<file path="config.mk">
export PLATFORM = asap7
export DESIGN_NAME = multicycle_control_flat
export DESIGN_NICKNAME = d
export VERILOG_FILES = /design/src/rtl/multicycle_control_if.sv /design/src/rtl/multicycle_control.sv /design/src/flat_wrapper.sv
export SDC_FILE = /design/constraint.sdc
export NUM_CORES = 1
export LEC_CHECK = 0
export ABC_CLOCK_PERIOD_IN_PS = 240
export BUFFER_PORTS_ARGS = -buffer_cell BUFx2_ASAP7_75t_R
export CELL_PAD_IN_SITES_DETAIL_PLACEMENT = 1
export CELL_PAD_IN_SITES_GLOBAL_PLACEMENT = 1
export CORE_MARGIN = 0.5
export CORE_UTILIZATION = 36
export CORNER = TC
export CTS_BUF_LIST = BUFx2_ASAP7_75t_R BUFx4_ASAP7_75t_R BUFx8_ASAP7_75t_R
export CTS_CLUSTER_SIZE = 10
export DETAILED_ROUTE_END_ITERATION = 6
export PLACE_DENSITY_LB_ADDON = 0.1
export RECOVER_POWER = 25
export SLEW_MARGIN = 20
export SYNTH_ARGS = -nofsm -noshare
export SYNTH_HDL_FRONTEND = slang
export SYNTH_SLANG_ARGS = --single-unit
export TNS_END_PERCENT = 20
</file>
<file path="constraint.sdc">
# times in ps, capacitances in fF
create_clock -name clock -period 240 [get_ports clock]
set_clock_uncertainty 15 [all_clocks]
set_input_delay 12 -clock clock [delete_from_list [all_inputs] [get_ports clock]]
set_output_delay 12 -clock clock [all_outputs]
set_load 10 [all_outputs]
</file>
<file path="src/rtl/multicycle_control_if.sv">
// rtl/multicycle_control_if.sv - control/datapath signal bundle for multicycle_control
// illegal_instruction exists only when MULTICYCLE_ILLEGAL_TRAP_EN is defined.
interface multicycle_control_if #(
  parameter int ALU_OP_WIDTH = 3,
  parameter int WB_SEL_WIDTH = 3
);
  logic [6:0]              inst_opcode;
  logic                    inst_mem_ready;
  logic                    data_mem_ready;
  logic                    inst_mem_read_enable;
  logic                    ir_write_enable;
  logic                    pc_write_enable;
  logic                    regfile_write_enable;
  logic                    jal_enable;
  logic                    jalr_enable;
  logic                    branch_enable;
  logic                    data_mem_read_enable;
  logic                    data_mem_write_enable;
  logic                    alu_operand_a_select;
  logic                    alu_operand_b_select;
  logic [ALU_OP_WIDTH-1:0] alu_op_type;
  logic [WB_SEL_WIDTH-1:0] reg_writeback_select;
  logic                    inst_retired;
  logic [2:0]              state;
`ifdef MULTICYCLE_ILLEGAL_TRAP_EN
  logic                    illegal_instruction;
`endif

  modport master (
    input  inst_opcode, inst_mem_ready, data_mem_ready,
    output inst_mem_read_enable, ir_write_enable, pc_write_enable,
           regfile_write_enable, jal_enable, jalr_enable, branch_enable,
           data_mem_read_enable, data_mem_write_enable,
           alu_operand_a_select, alu_operand_b_select, alu_op_type,
           reg_writeback_select, inst_retired, state
`ifdef MULTICYCLE_ILLEGAL_TRAP_EN
           , illegal_instruction
`endif
  );

  modport slave (
    output inst_opcode, inst_mem_ready, data_mem_ready,
    input  inst_mem_read_enable, ir_write_enable, pc_write_enable,
           regfile_write_enable, jal_enable, jalr_enable, branch_enable,
           data_mem_read_enable, data_mem_write_enable,
           alu_operand_a_select, alu_operand_b_select, alu_op_type,
           reg_writeback_select, inst_retired, state
`ifdef MULTICYCLE_ILLEGAL_TRAP_EN
           , illegal_instruction
`endif
  );
endinterface

</file>
<file path="src/rtl/multicycle_control.sv">
// rtl/multicycle_control.sv - multicycle RV32I control FSM (FETCH/DECODE/EXECUTE/MEM/WRITEBACK/TRAP)
// Define MULTICYCLE_ILLEGAL_TRAP_EN to trap on illegal opcodes instead of retiring them as NOPs.
module multicycle_control #(
  parameter int ALU_OP_WIDTH = 3,
  parameter int WB_SEL_WIDTH = 3
) (
  input logic                  clock,
  input logic                  reset,
  multicycle_control_if.master ctl
);
  localparam logic [6:0] OPCODE_LOAD     = 7'b0000011;
  localparam logic [6:0] OPCODE_MISC_MEM = 7'b0001111;
  localparam logic [6:0] OPCODE_OP_IMM   = 7'b0010011;
  localparam logic [6:0] OPCODE_AUIPC    = 7'b0010111;
  localparam logic [6:0] OPCODE_STORE    = 7'b0100011;
  localparam logic [6:0] OPCODE_OP       = 7'b0110011;
  localparam logic [6:0] OPCODE_LUI      = 7'b0110111;
  localparam logic [6:0] OPCODE_BRANCH   = 7'b1100011;
  localparam logic [6:0] OPCODE_JALR     = 7'b1100111;
  localparam logic [6:0] OPCODE_JAL      = 7'b1101111;

  localparam logic CTL_ALU_A_RS1 = 1'b0;
  localparam logic CTL_ALU_A_PC  = 1'b1;
  localparam logic CTL_ALU_B_RS2 = 1'b0;
  localparam logic CTL_ALU_B_IMM = 1'b1;

  localparam logic [ALU_OP_WIDTH-1:0] CTL_ALU_ZERO   = ALU_OP_WIDTH'(0);
  localparam logic [ALU_OP_WIDTH-1:0] CTL_ALU_ADD    = ALU_OP_WIDTH'(1);
  localparam logic [ALU_OP_WIDTH-1:0] CTL_ALU_OP_IMM = ALU_OP_WIDTH'(2);
  localparam logic [ALU_OP_WIDTH-1:0] CTL_ALU_OP     = ALU_OP_WIDTH'(3);
  localparam logic [ALU_OP_WIDTH-1:0] CTL_ALU_BRANCH = ALU_OP_WIDTH'(4);

  localparam logic [WB_SEL_WIDTH-1:0] CTL_WRITEBACK_ALU  = WB_SEL_WIDTH'(0);
  localparam logic [WB_SEL_WIDTH-1:0] CTL_WRITEBACK_DATA = WB_SEL_WIDTH'(1);
  localparam logic [WB_SEL_WIDTH-1:0] CTL_WRITEBACK_PC4  = WB_SEL_WIDTH'(2);
  localparam logic [WB_SEL_WIDTH-1:0] CTL_WRITEBACK_IMM  = WB_SEL_WIDTH'(3);

  typedef enum logic [2:0] {
    FETCH     = 3'd0,
    DECODE    = 3'd1,
    EXECUTE   = 3'd2,
    MEM       = 3'd3,
    WRITEBACK = 3'd4,
    TRAP      = 3'd5
  } state_t;

  state_t state_q, state_d;

  logic                    dec_legal;
  logic                    dec_a_sel;
  logic                    dec_b_sel;
  logic [ALU_OP_WIDTH-1:0] dec_alu_op;

  // Per-opcode ALU operand/op selection, shared by EXECUTE, MEM and WRITEBACK.
  always_comb begin
    dec_legal  = 1'b1;
    dec_a_sel  = CTL_ALU_A_RS1;
    dec_b_sel  = CTL_ALU_B_RS2;
    dec_alu_op = CTL_ALU_ZERO;
    case (ctl.inst_opcode)
      OPCODE_LOAD, OPCODE_STORE, OPCODE_JALR: begin
        dec_b_sel  = CTL_ALU_B_IMM;
        dec_alu_op = CTL_ALU_ADD;
      end
      OPCODE_OP_IMM: begin
        dec_b_sel  = CTL_ALU_B_IMM;
        dec_alu_op = CTL_ALU_OP_IMM;
      end
      OPCODE_AUIPC, OPCODE_JAL: begin
        dec_a_sel  = CTL_ALU_A_PC;
        dec_b_sel  = CTL_ALU_B_IMM;
        dec_alu_op = CTL_ALU_ADD;
      end
      OPCODE_OP:       dec_alu_op = CTL_ALU_OP;
      OPCODE_BRANCH:   dec_alu_op = CTL_ALU_BRANCH;
      OPCODE_LUI, OPCODE_MISC_MEM: dec_alu_op = CTL_ALU_ZERO;
      default:         dec_legal = 1'b0;
    endcase
  end

  always_ff @(posedge clock) begin
    if (reset) state_q <= FETCH;
    else       state_q <= state_d;
  end

  always_comb begin
    state_d                   = state_q;
    ctl.inst_mem_read_enable  = 1'b0;
    ctl.ir_write_enable       = 1'b0;
    ctl.pc_write_enable       = 1'b0;
    ctl.regfile_write_enable  = 1'b0;
    ctl.jal_enable            = 1'b0;
    ctl.jalr_enable           = 1'b0;
    ctl.branch_enable         = 1'b0;
    ctl.data_mem_read_enable  = 1'b0;
    ctl.data_mem_write_enable = 1'b0;
    ctl.alu_operand_a_select  = CTL_ALU_A_RS1;
    ctl.alu_operand_b_select  = CTL_ALU_B_RS2;
    ctl.alu_op_type           = CTL_ALU_ZERO;
    ctl.reg_writeback_select  = CTL_WRITEBACK_ALU;
    ctl.inst_retired          = 1'b0;

    case (state_q)
      FETCH: begin
        ctl.inst_mem_read_enable = 1'b1;
        if (ctl.inst_mem_ready) begin
          ctl.ir_write_enable = 1'b1;
          state_d             = DECODE;
        end
      end
      DECODE: begin
        if (ctl.inst_opcode == OPCODE_MISC_MEM) begin
          ctl.pc_write_enable = 1'b1;
          ctl.inst_retired    = 1'b1;
          state_d             = FETCH;
        end else if (dec_legal) begin
          state_d = EXECUTE;
        end else begin
`ifdef MULTICYCLE_ILLEGAL_TRAP_EN
          state_d = TRAP;
`else
          ctl.pc_write_enable = 1'b1;
          ctl.inst_retired    = 1'b1;
          state_d             = FETCH;
`endif
        end
      end
      EXECUTE: begin
        ctl.alu_operand_a_select = dec_a_sel;
        ctl.alu_operand_b_select = dec_b_sel;
        ctl.alu_op_type          = dec_alu_op;
        if (ctl.inst_opcode == OPCODE_LOAD || ctl.inst_opcode == OPCODE_STORE) begin
          state_d = MEM;
        end else if (ctl.inst_opcode == OPCODE_BRANCH) begin
          ctl.branch_enable   = 1'b1;
          ctl.pc_write_enable = 1'b1;
          ctl.inst_retired    = 1'b1;
          state_d             = FETCH;
        end else begin
          state_d = WRITEBACK;
        end
      end
      MEM: begin
        ctl.alu_operand_a_select  = dec_a_sel;
        ctl.alu_operand_b_select  = dec_b_sel;
        ctl.alu_op_type           = dec_alu_op;
        ctl.data_mem_read_enable  = (ctl.inst_opcode == OPCODE_LOAD);
        ctl.data_mem_write_enable = (ctl.inst_opcode == OPCODE_STORE);
        if (ctl.data_mem_ready) begin
          if (ctl.inst_opcode == OPCODE_STORE) begin
            ctl.pc_write_enable = 1'b1;
            ctl.inst_retired    = 1'b1;
            state_d             = FETCH;
          end else begin
            state_d = WRITEBACK;
          end
        end
      end
      WRITEBACK: begin
        ctl.alu_operand_a_select = dec_a_sel;
        ctl.alu_operand_b_select = dec_b_sel;
        ctl.alu_op_type          = dec_alu_op;
        ctl.regfile_write_enable = 1'b1;
        ctl.pc_write_enable      = 1'b1;
        ctl.inst_retired         = 1'b1;
        ctl.jal_enable           = (ctl.inst_opcode == OPCODE_JAL);
        ctl.jalr_enable          = (ctl.inst_opcode == OPCODE_JALR);
        case (ctl.inst_opcode)
          OPCODE_LOAD:             ctl.reg_writeback_select = CTL_WRITEBACK_DATA;
          OPCODE_JAL, OPCODE_JALR: ctl.reg_writeback_select = CTL_WRITEBACK_PC4;
          OPCODE_LUI:              ctl.reg_writeback_select = CTL_WRITEBACK_IMM;
          default:                 ctl.reg_writeback_select = CTL_WRITEBACK_ALU;
        endcase
        state_d = FETCH;
      end
      TRAP: begin
`ifdef MULTICYCLE_ILLEGAL_TRAP_EN
        state_d = TRAP;
`else
        state_d = FETCH;
`endif
      end
      default: state_d = FETCH;
    endcase

    // Reset overrides every side effect, even mid-access.
    if (reset) begin
      ctl.inst_mem_read_enable  = 1'b0;
      ctl.ir_write_enable       = 1'b0;
      ctl.pc_write_enable       = 1'b0;
      ctl.regfile_write_enable  = 1'b0;
      ctl.jal_enable            = 1'b0;
      ctl.jalr_enable           = 1'b0;
      ctl.branch_enable         = 1'b0;
      ctl.data_mem_read_enable  = 1'b0;
      ctl.data_mem_write_enable = 1'b0;
      ctl.inst_retired          = 1'b0;
    end
  end

  assign ctl.state = state_q;
`ifdef MULTICYCLE_ILLEGAL_TRAP_EN
  assign ctl.illegal_instruction = (state_q == TRAP);
`endif
endmodule

</file>
<file path="src/flat_wrapper.sv">
// flat-port wrapper written by rule: the top's interface ports become plain ports
module multicycle_control_flat 
#(
  parameter int ALU_OP_WIDTH = 3,
  parameter int WB_SEL_WIDTH = 3
)
  (clock, reset, ctl_inst_opcode, ctl_inst_mem_ready, ctl_data_mem_ready, ctl_inst_mem_read_enable, ctl_ir_write_enable, ctl_pc_write_enable, ctl_regfile_write_enable, ctl_jal_enable, ctl_jalr_enable, ctl_branch_enable, ctl_data_mem_read_enable, ctl_data_mem_write_enable, ctl_alu_operand_a_select, ctl_alu_operand_b_select, ctl_alu_op_type, ctl_reg_writeback_select, ctl_inst_retired, ctl_state);
  multicycle_control_if #(.ALU_OP_WIDTH(ALU_OP_WIDTH), .WB_SEL_WIDTH(WB_SEL_WIDTH)) ctl_i ();
  input logic clock;
  input logic reset;
  input wire logic [$bits(ctl_i.inst_opcode)-1:0] ctl_inst_opcode;
  input wire logic [$bits(ctl_i.inst_mem_ready)-1:0] ctl_inst_mem_ready;
  input wire logic [$bits(ctl_i.data_mem_ready)-1:0] ctl_data_mem_ready;
  output wire logic [$bits(ctl_i.inst_mem_read_enable)-1:0] ctl_inst_mem_read_enable;
  output wire logic [$bits(ctl_i.ir_write_enable)-1:0] ctl_ir_write_enable;
  output wire logic [$bits(ctl_i.pc_write_enable)-1:0] ctl_pc_write_enable;
  output wire logic [$bits(ctl_i.regfile_write_enable)-1:0] ctl_regfile_write_enable;
  output wire logic [$bits(ctl_i.jal_enable)-1:0] ctl_jal_enable;
  output wire logic [$bits(ctl_i.jalr_enable)-1:0] ctl_jalr_enable;
  output wire logic [$bits(ctl_i.branch_enable)-1:0] ctl_branch_enable;
  output wire logic [$bits(ctl_i.data_mem_read_enable)-1:0] ctl_data_mem_read_enable;
  output wire logic [$bits(ctl_i.data_mem_write_enable)-1:0] ctl_data_mem_write_enable;
  output wire logic [$bits(ctl_i.alu_operand_a_select)-1:0] ctl_alu_operand_a_select;
  output wire logic [$bits(ctl_i.alu_operand_b_select)-1:0] ctl_alu_operand_b_select;
  output wire logic [$bits(ctl_i.alu_op_type)-1:0] ctl_alu_op_type;
  output wire logic [$bits(ctl_i.reg_writeback_select)-1:0] ctl_reg_writeback_select;
  output wire logic [$bits(ctl_i.inst_retired)-1:0] ctl_inst_retired;
  output wire logic [$bits(ctl_i.state)-1:0] ctl_state;
  assign ctl_i.inst_opcode = ctl_inst_opcode;
  assign ctl_i.inst_mem_ready = ctl_inst_mem_ready;
  assign ctl_i.data_mem_ready = ctl_data_mem_ready;
  assign ctl_inst_mem_read_enable = ctl_i.inst_mem_read_enable;
  assign ctl_ir_write_enable = ctl_i.ir_write_enable;
  assign ctl_pc_write_enable = ctl_i.pc_write_enable;
  assign ctl_regfile_write_enable = ctl_i.regfile_write_enable;
  assign ctl_jal_enable = ctl_i.jal_enable;
  assign ctl_jalr_enable = ctl_i.jalr_enable;
  assign ctl_branch_enable = ctl_i.branch_enable;
  assign ctl_data_mem_read_enable = ctl_i.data_mem_read_enable;
  assign ctl_data_mem_write_enable = ctl_i.data_mem_write_enable;
  assign ctl_alu_operand_a_select = ctl_i.alu_operand_a_select;
  assign ctl_alu_operand_b_select = ctl_i.alu_operand_b_select;
  assign ctl_alu_op_type = ctl_i.alu_op_type;
  assign ctl_reg_writeback_select = ctl_i.reg_writeback_select;
  assign ctl_inst_retired = ctl_i.inst_retired;
  assign ctl_state = ctl_i.state;
  multicycle_control #(.ALU_OP_WIDTH(ALU_OP_WIDTH), .WB_SEL_WIDTH(WB_SEL_WIDTH)) u_core (.clock(clock), .reset(reset), .ctl(ctl_i));
endmodule
</file>
* Yosys cells after proc, flatten, opt, wreduce, memory -nomap -nowiden
Cells that the tools add are included.
Widths: inputs -> output; s select.
** Operators by class
- Eq/ne operators :: 16
- Mux-type cells :: 42
- Reduce and logical (&&, ||, !) cells :: 9
** Operator list (number)
- $mux 1 :: 29
- $mux 3 :: 8
- $pmux 3 s4 :: 2
- $eq 7x6->1 const B :: 3
- $eq 7x7->1 const B :: 3
- $eq 7x5->1 const B :: 2
- $reduce_or 10->1 :: 1
- $eq 7x2->1 const B :: 1
- $eq 7x4->1 const B :: 1
- $eq 3x2->1 const B :: 2
- $pmux 2 s3 :: 1
- $reduce_or 6->1 :: 1
- $reduce_or 5->1 :: 1
- $ne 2x2->1 const B :: 2
- $pmux 1 s4 :: 1
- $reduce_or 2->1 :: 2
- $eq 3x1->1 const B :: 1
- $eq 3x3->1 const B :: 1
- $logic_not 3->1 :: 1
- $reduce_or 3->1 :: 1
- $mux 2 :: 1
- $reduce_and 2->1 :: 1
- $logic_or 1x1->1 :: 1
** Storage, ports and cells
- Bits in registers :: 3
- Output and inout port bits :: 21
- Word-level logic and storage cells :: 68

* Longest topological paths before layout
Gate-level depths: netlist of the first run.
- Depth in word-level cells :: 7
- Mapped depth :: 6
- Depth with buffers taken out :: 4

* Worst setup path after synthesis of the first run
Ideal clock, no wire load.
- Kind :: register to output
- Start point :: reg u_core.state_q[1] (netlist: u_core.ctl.state[1])
- End point :: out ctl_pc_write_enable
- Data arrival time :: 270.0 ps
- Path slack :: -57.0 ps
- Stages on the path, launching flop included :: 6
- Buffers on the path :: 1
- Cell sequence :: DFFHQNx1 -> INVx2 -> AND2x2 -> AND5x2 -> OA31x2 -> BUFx2
** Between the ends
- Longest elaborated chain between the ends :: 3
** RTL lines
- from (decl) :: line multicycle_control.sv:47 : state_t state_q, state_d;
- from (signal assigned) :: line multicycle_control.sv:83 : else state_q <= state_d;
- $eq 3x3->1, or another cell as far along
- $pmux 1 s4 *
- $mux 1 *
- to (decl) :: line flat_wrapper.sv:16 : output wire logic [$bits(ctl_i.pc_write_enable)-1:0] ctl_pc_write_enable;
Every way passes the cells marked *; elsewhere a longest branch is shown, timed or not.

* Worst setup path in the final report of the first run
- Start point :: reg u_core.state_q[0] (netlist: u_core.ctl.state[0])
- End point :: out ctl_alu_op_type[2]
** Between the ends
- Longest elaborated chain between the ends :: 3
** RTL lines
- $eq 3x2->1 or $eq 3x3->1 (tied branches) :: line multicycle_control.sv:103 : case (state_q)
- $reduce_or 3->1 (no source line) *
- $mux 3 * :: line multicycle_control.sv:103
- to (decl) :: line flat_wrapper.sv:25 : output wire logic [$bits(ctl_i.alu_op_type)-1:0] ctl_alu_op_type;
Marks and branches as above.

==> results of run 1 <==
[metal layers]
metal / share of wire (%) / routed length, um / GRT usage (%) / vias to the layer above
M1: - / - / - / 370
M2: 36 / 100 / 18.5 / 522
M3: 52 / 146 / 19.2 / 68
M4: 8.2 / 23 / 2.73 / 16
M5: 3.6 / 10 / 3.05 / 0
M6: 0 / 0 / 0 / 0
M7: 0 / 0 / 0 / -
[timing repair]
item,CTS,global route
hold buffers,1,0
endpoints found under the hold margin,2,0
pin swaps,7,8
setup endpoints to repair,16,19
gates resized for setup,46,9
setup buffers,2,3
cloned,0,0
[cells by family (layout without fill, tap and decap cells)]
| kind of cell | Yosys count | in the layout |
|---|---|---|
| buffers and inverters | 16 | 57 |
| adder cells (fa/ha/maj) | 1 | 1 |
| flip-flops | 3 | 3 |
| AO/OA/AOI/OAI | 19 | 19 |
| AND/OR/NAND/NOR | 39 | 39 |
| other | 1 | 1 |
[area by class of cell]
type	instances	area (sq um)	share of cell area (%)
Multi-Input combinational cell	59	7.38	49.7
Tap cell	36	1.05	7.07
Sequential cell	3	0.889	5.99
Clock buffer	4	0.292	1.96
Timing Repair Buffer	44	4.72	31.8
Tie cell	1	0.0437	0.294
Inverter	9	0.481	3.24
[tightest hold or removal path, stage by stage]
cell	delay (ps)
BUFx2	13
BUFx2	17
AOI21x1	9
OA21x2	16
[cell usage after synthesis]
library cell / instances
OA211x2: 1
AND2x4: 3
AND5x1: 3
BUFx2: 2
INVx2: 3
OR2x2: 1
AND3x4: 2
AOI22x1: 1
OR3x1: 2
AND4x2: 1
BUFx6f: 5
TIELOx1: 1
NAND2x1: 2
OA21x2: 6
NAND3x1: 1
AOI21x1: 1
NOR2x1: 2
MAJx2: 1
INVx3: 1
AND4x1: 5
DFFHQNx1: 3
AO211x2: 1
OAI21x1: 1
INVx1: 5
NOR3x2: 1
AND3x1: 8
AND2x2: 6
OR4x1: 1
AO21x1: 3
AO32x1: 3
AND5x2: 1
OA31x2: 2
[through the flow]
stage	setup TNS (ps)	utilization [%]
4_1_cts	-285	58.7
6_report	-486	60.9
3_5_place_dp	-2.84	51.1
3_3_place_gp	-3.54	51.1
5_1_grt	-585	60.9
2_1_floorplan	-49.2	-
[where the power goes]
group          leakage [nW]  total [mW]  internal (mW)  switching (mW)
logic                  16.9      0.0726         0.0315          0.0411
clock network         0.273      0.0256         0.0166         0.00900
registers             0.725      0.0202         0.0175         0.00277
total                  17.9       0.118         0.0656          0.0528
[worst min-delay path by stage]
stage / cells after the start / to / startpoint
6_report: 4 / u_core.ctl.state[1] / reset
5_1_grt: 4 / u_core.ctl.state[1] / reset
4_1_cts: 4 / u_core.ctl.state[0] / ctl_inst_mem_ready
3_5_place_dp: 3 / u_core.ctl.state[0] / reset
3_3_place_gp: 3 / u_core.ctl.state[1] / reset
2_1_floorplan: 2 / u_core.ctl.state[0] / reset
==> flow_metrics.py, run 1 <==
metrics = {
    "run_status": {
        "status": "finished with violations",
        "violations": "negative setup slack",
    },
    "cells_and_area": {
        "finish.instance_area_sq_um": 14.9,
        "drive_above_1_share_pct": 67.5,
        "final_cells": 156,
        "nets": 132,
        "mostFrequentLayoutCells": "BUFx2 (18), BUFx6f (18), BUFx3 (11)",
        "diodes": 0,
        "syn_to_final_growth_pct": 60.0,
        "largest_reg_flops": 3,
        "fillers": 198,
    },
    "route": {
        "wire_per_inst_um": 1.79,
        "drc": 0,
        "ant_nets": 0,
        "drt_iter0_markers": 14,
        "dr_total_vias": 976,
        "vias_per_cell": 6.26,
        "firstDrtPassIters": 2,
        "routed_wl_um": 280,
    },
    "die": {
        "dieArea_sq_um": 37.0,
        "rows": 18,
        "die_width_um": 6.08,
        "die_h_um": 6.08,
        "io_pins": 32,
        "core_area_sq_um": 24.4,
        "start_util_pct": 38.1,
    },
    "grt": {
        "track_usage_pct": 8.95,
        "grt.overflow.total": 0,
        "grt_pass1_vias": 891,
        "grt_pass1_wl_um": 407,
        "grt_max_degree": 9,
    },
    "setup_path": {
        "critPathRequiredTime_ps": 213,
        "timing.rr.end": "u_core.ctl.state[1]",
        "critPathTopFamily": "simple AND/OR/NAND/NOR gates",
        "reg2reg_from": "u_core.ctl.state[0]",
        "endpoint": "ctl_alu_op_type[2]",
        "critPathBufInv": 1,
        "critPathCaptureType": "output port",
        "r2r_cells": 8,
        "cp_slowest_stage_delay_ps": 72,
        "cp_cell_sequence": "NAND2x1, NOR2x1, OR2x2, AND4x1, BUFx6f",
        "reg2reg_slack_ps": -30,
        "critPathLaunch": "u_core.ctl.state[0]",
        "path_class": "reg -> out",
        "crit_cells": 5,
        "arrival_ps": 255,
        "crit_fanout": 5,
        "crit_path_top_delay_cell": "DFFHQNx1",
        "start_kind": "flop",
    },
    "clock_network": {
        "cts_buffer_depth": 2,
        "path_clk_slew_ps": 11,
        "clockRootBuffer": "BUFx2",
        "clk_latency_ps": 35,
        "cts_tree": "built",
        "clock-sinks": 3,
        "htree_levels": 1,
        "cts_buffers": 3,
    },
    "timing": {
        "setup_slack_ps": -41.8,
        "relSlewSlack_pct": 82.0,
        "min_period_over_period_pct": 117,
        "slew_viol_final": 0,
        "min_period_ps": 282,
        "setup_viol": 18,
        "worst_slew_pin_slew_ps": 57.7,
        "clock.fmax_mhz": 3550,
        "fin_hold_ws_ps": 3.28,
        "timing_hold_violations_final": 0,
        "rsz0062_at_grt": "yes",
    },
    "synth": {
        "syn_area_sq_um": 9.29,
        "synth-seq-cells": 3,
        "syn_nets": 90,
        "ys_seq_area_share_pct": 9.42,
        "synth_xor_area_share_pct": 0,
        "synth-simple-area-share_pct": 48.5,
        "netlist_top_cells_area": "DFFHQNx1 (9.4%), BUFx6f (7.8%), AND3x1 (7.5%)",
        "yosysTopAreaCell": "DFFHQNx1",
        "syn_area_per_cell_sq_um": 0.118,
        "ys_warn_count": 1,
        "synth.distinct_cells": 32,
        "synth-compound-area-share_pct": 25.7,
        "yosys.area.top_type_share_pct": 9.42,
        "synth-adder-area-share_pct": 1.41,
        "synth_comb_area_leader": "simple AND/OR/NAND/NOR gates",
        "synthCells": 79,
    },
    "power_and_ir_drop": {
        "power.density_mw_per_mm2": 7970,
        "p_leak_nw": 17.9,
        "worst_ir_drop_vdd_mv": 3.80,
        "p_total_mw": 0.118,
    },
    "place": {
        "place_ws_ps": -2.84,
        "place_congestion": 0.472,
        "dp.final_hpwl_um": 191,
        "place_area_sq_um": 12.5,
        "io_buffers": 30,
        "place_inst": 146,
    },
    "min_path": {
        "hp-class": "in -> reg",
    },
    "job": {
        "max_cap_violations": 0,
    },
}
Note: power is estimated with default switching activity, not from simulation.
==> run 2: changes to the inputs <==
Settings changed: CELL_PAD_IN_SITES_DETAIL_PLACEMENT 1 to 0, MAX_ROUTING_LAYER set to M5.
==> flow_metrics.py, run 2 (synthesis results as in run 1) <==
metrics = {
    "route": {
        "routed_wl_um": 207,
        "wl_m4_um": 20,
        "firstDrtPassIters": 2,
        "drt_iter0_markers": 6,
        "vias_per_cell": 5.84,
        "drt-m2-wl_um": 86,
        "ant_nets": 0,
        "dr_total_vias": 893,
        "wire_per_inst_um": 1.35,
        "drc": 0,
        "dr_wl_m3_um": 92,
    },
    "die": {
        "start_util_pct": 38.1,
        "io_pins": 32,
        "rows": 18,
        "dieArea_sq_um": 37.0,
        "die_h_um": 6.08,
        "die_width_um": 6.08,
        "core_area_sq_um": 24.4,
    },
    "cells_and_area": {
        "largest_reg_flops": 3,
        "finish.instance_area_sq_um": 14.4,
        "final_util_pct": 59.2,
        "diodes": 0,
        "fillers": 142,
        "syn_to_final_growth_pct": 55.6,
        "mostFrequentLayoutCells": "BUFx2 (18), BUFx6f (16), BUFx3 (11)",
        "final_cells": 153,
        "nets": 129,
        "final_common_cell": "BUFx2",
        "drive_above_1_share_pct": 66.7,
    },
    "clock_network": {
        "htree_levels": 1,
        "cts_buffer_depth": 2,
        "clk_latency_ps": 35,
        "cts_tree": "built",
        "path_clk_slew_ps": 10,
        "clockRootBuffer": "BUFx2",
        "cts_buffers": 3,
        "clock-sinks": 3,
    },
    "run_status": {
        "violations": "negative setup slack",
        "status": "finished with violations",
    },
    "place": {
        "place_congestion": 0.506,
        "io_buffers": 30,
        "dp.final_hpwl_um": 170,
        "place_area_sq_um": 12.6,
        "place_inst": 147,
    },
    "power_and_ir_drop": {
        "worst_ir_drop_vdd_mv": 4.36,
        "power.density_mw_per_mm2": 7680,
        "p_leak_nw": 17.1,
        "p_total_mw": 0.111,
    },
    "setup_path": {
        "path_class": "reg -> out",
        "critPathRequiredTime_ps": 213,
        "r2r_cells": 5,
        "cp_slowest_stage_delay_ps": 69,
        "arrival_ps": 241,
        "critPathCaptureType": "output port",
        "reg2reg_slack_ps": 26,
        "crit_path_top_delay_cell": "DFFHQNx1",
        "crit_fanout": 5,
        "start_kind": "flop",
        "timing.rr.end": "u_core.ctl.state[1]",
        "reg2reg_from": "u_core.ctl.state[0]",
        "cp_cell_sequence": "NAND2x1, NOR2x1, OR2x2, AND2x2, BUFx6f",
    },
    "timing": {
        "min_period_ps": 268,
        "min_period_over_period_pct": 112,
        "worst_slew_pin_slew_ps": 55.7,
        "rsz0062_at_grt": "yes",
        "setup_viol": 14,
        "clock.fmax_mhz": 3740,
        "slew_viol_final": 0,
        "timing_hold_violations_final": 0,
        "fin_tns_setup_ps": -266,
        "relSlewSlack_pct": 82.6,
        "setup_slack_ps": -27.7,
    },
    "grt": {
        "grt.overflow.total": 0,
        "track_usage_pct": 9.71,
        "grt_pass1_vias": 838,
        "grt_max_degree": 9,
        "grt_pass1_wl_um": 344,
    },
    "min_path": {
        "hp-class": "in -> reg",
        "min_from": "ctl_inst_mem_ready",
        "holdPathStages": 4,
        "hold_path_end": "u_core.ctl.state[1]",
    },
    "job": {
        "max_cap_violations": 0,
    },
}
-- run 2: cell count changes in the layout (fill, tap and decap cells not counted) --
cell    before  now
BUFx6f      18   16
BUFx4f       1    0
-- run 2: how the worst max path moves through the flow --
stage | cells after the start | startpoint | to | slack, ps
after CTS | 5 | u_core.ctl.state[1] | ctl_alu_op_type[2] | -30
after global placement | 5 | u_core.ctl.state[1] | ctl_alu_op_type[2] | -4
after floorplan | 5 | u_core.ctl.state[1] | ctl_pc_write_enable | -30
final | 5 | u_core.ctl.state[0] | ctl_alu_op_type[1] | -28
after detailed placement | 5 | u_core.ctl.state[0] | ctl_alu_op_type[2] | -2
after global routing | 5 | u_core.ctl.state[0] | ctl_alu_op_type[1] | -37
-- run 2: critical path, delay by kind of cell, from the launching register on --
family	cells	cell delay (ps)
flip-flops	1	69
buffers and inverters	1	22
AND/OR/NAND/NOR	4	113
-- run 2: power by group --
part	total [mW]	switching [mW]	internal [mW]
clock	0.0249	0.00834	0.0166
combinational	0.0659	0.0386	0.0272
sequential	0.0201	0.00260	0.0175
total	0.111	0.0496	0.0613
-- run 2: stage by stage --
step | setup WS (ps) | hold slack [ps]
2_1_floorplan | -30.2 | 7.82
3_3_place_gp | -4.48 | 27.6
3_5_place_dp | -2.42 | 28.4
4_1_cts | -29.7 | 5.20
5_1_grt | -37.1 | 4.55
6_report | -27.7 | 3.90
-- run 2: layout make-up --
cell class                      count  area, sq um  share of cell area (%)
Clock buffer                        4        0.292                    2.02
Inverter                            9        0.481                    3.33
Multi-Input combinational cell     59         7.38                    51.1
Sequential cell                     3        0.889                    6.16
Tap cell                           36         1.05                    7.27
Tie cell                            1       0.0437                   0.303
Timing Repair Buffer               41         4.32                    29.9
-- run 2: what timing repair did --
item | in CTS | in global routing
endpoints found under the hold margin | 2 | 0
resized for setup | 46 | 5
hold buffers | 1 | 0
pin swaps | 4 | 0
endpoints found under the setup margin | 15 | 17
setup buffers | 1 | 0
-- run 2: per-layer routing --
| layer | share of wire [%] | global-route usage [%] | up-vias |
|---|---|---|---|
| M7 | 0 | - | - |
| M6 | 0 | - | 0 |
| M5 | 3.4 | 2.56 | 0 |
| M4 | 9.7 | 2.49 | 17 |
| M3 | 44 | 13.2 | 56 |
| M2 | 42 | 18.6 | 456 |
| M1 | - | - | 364 |
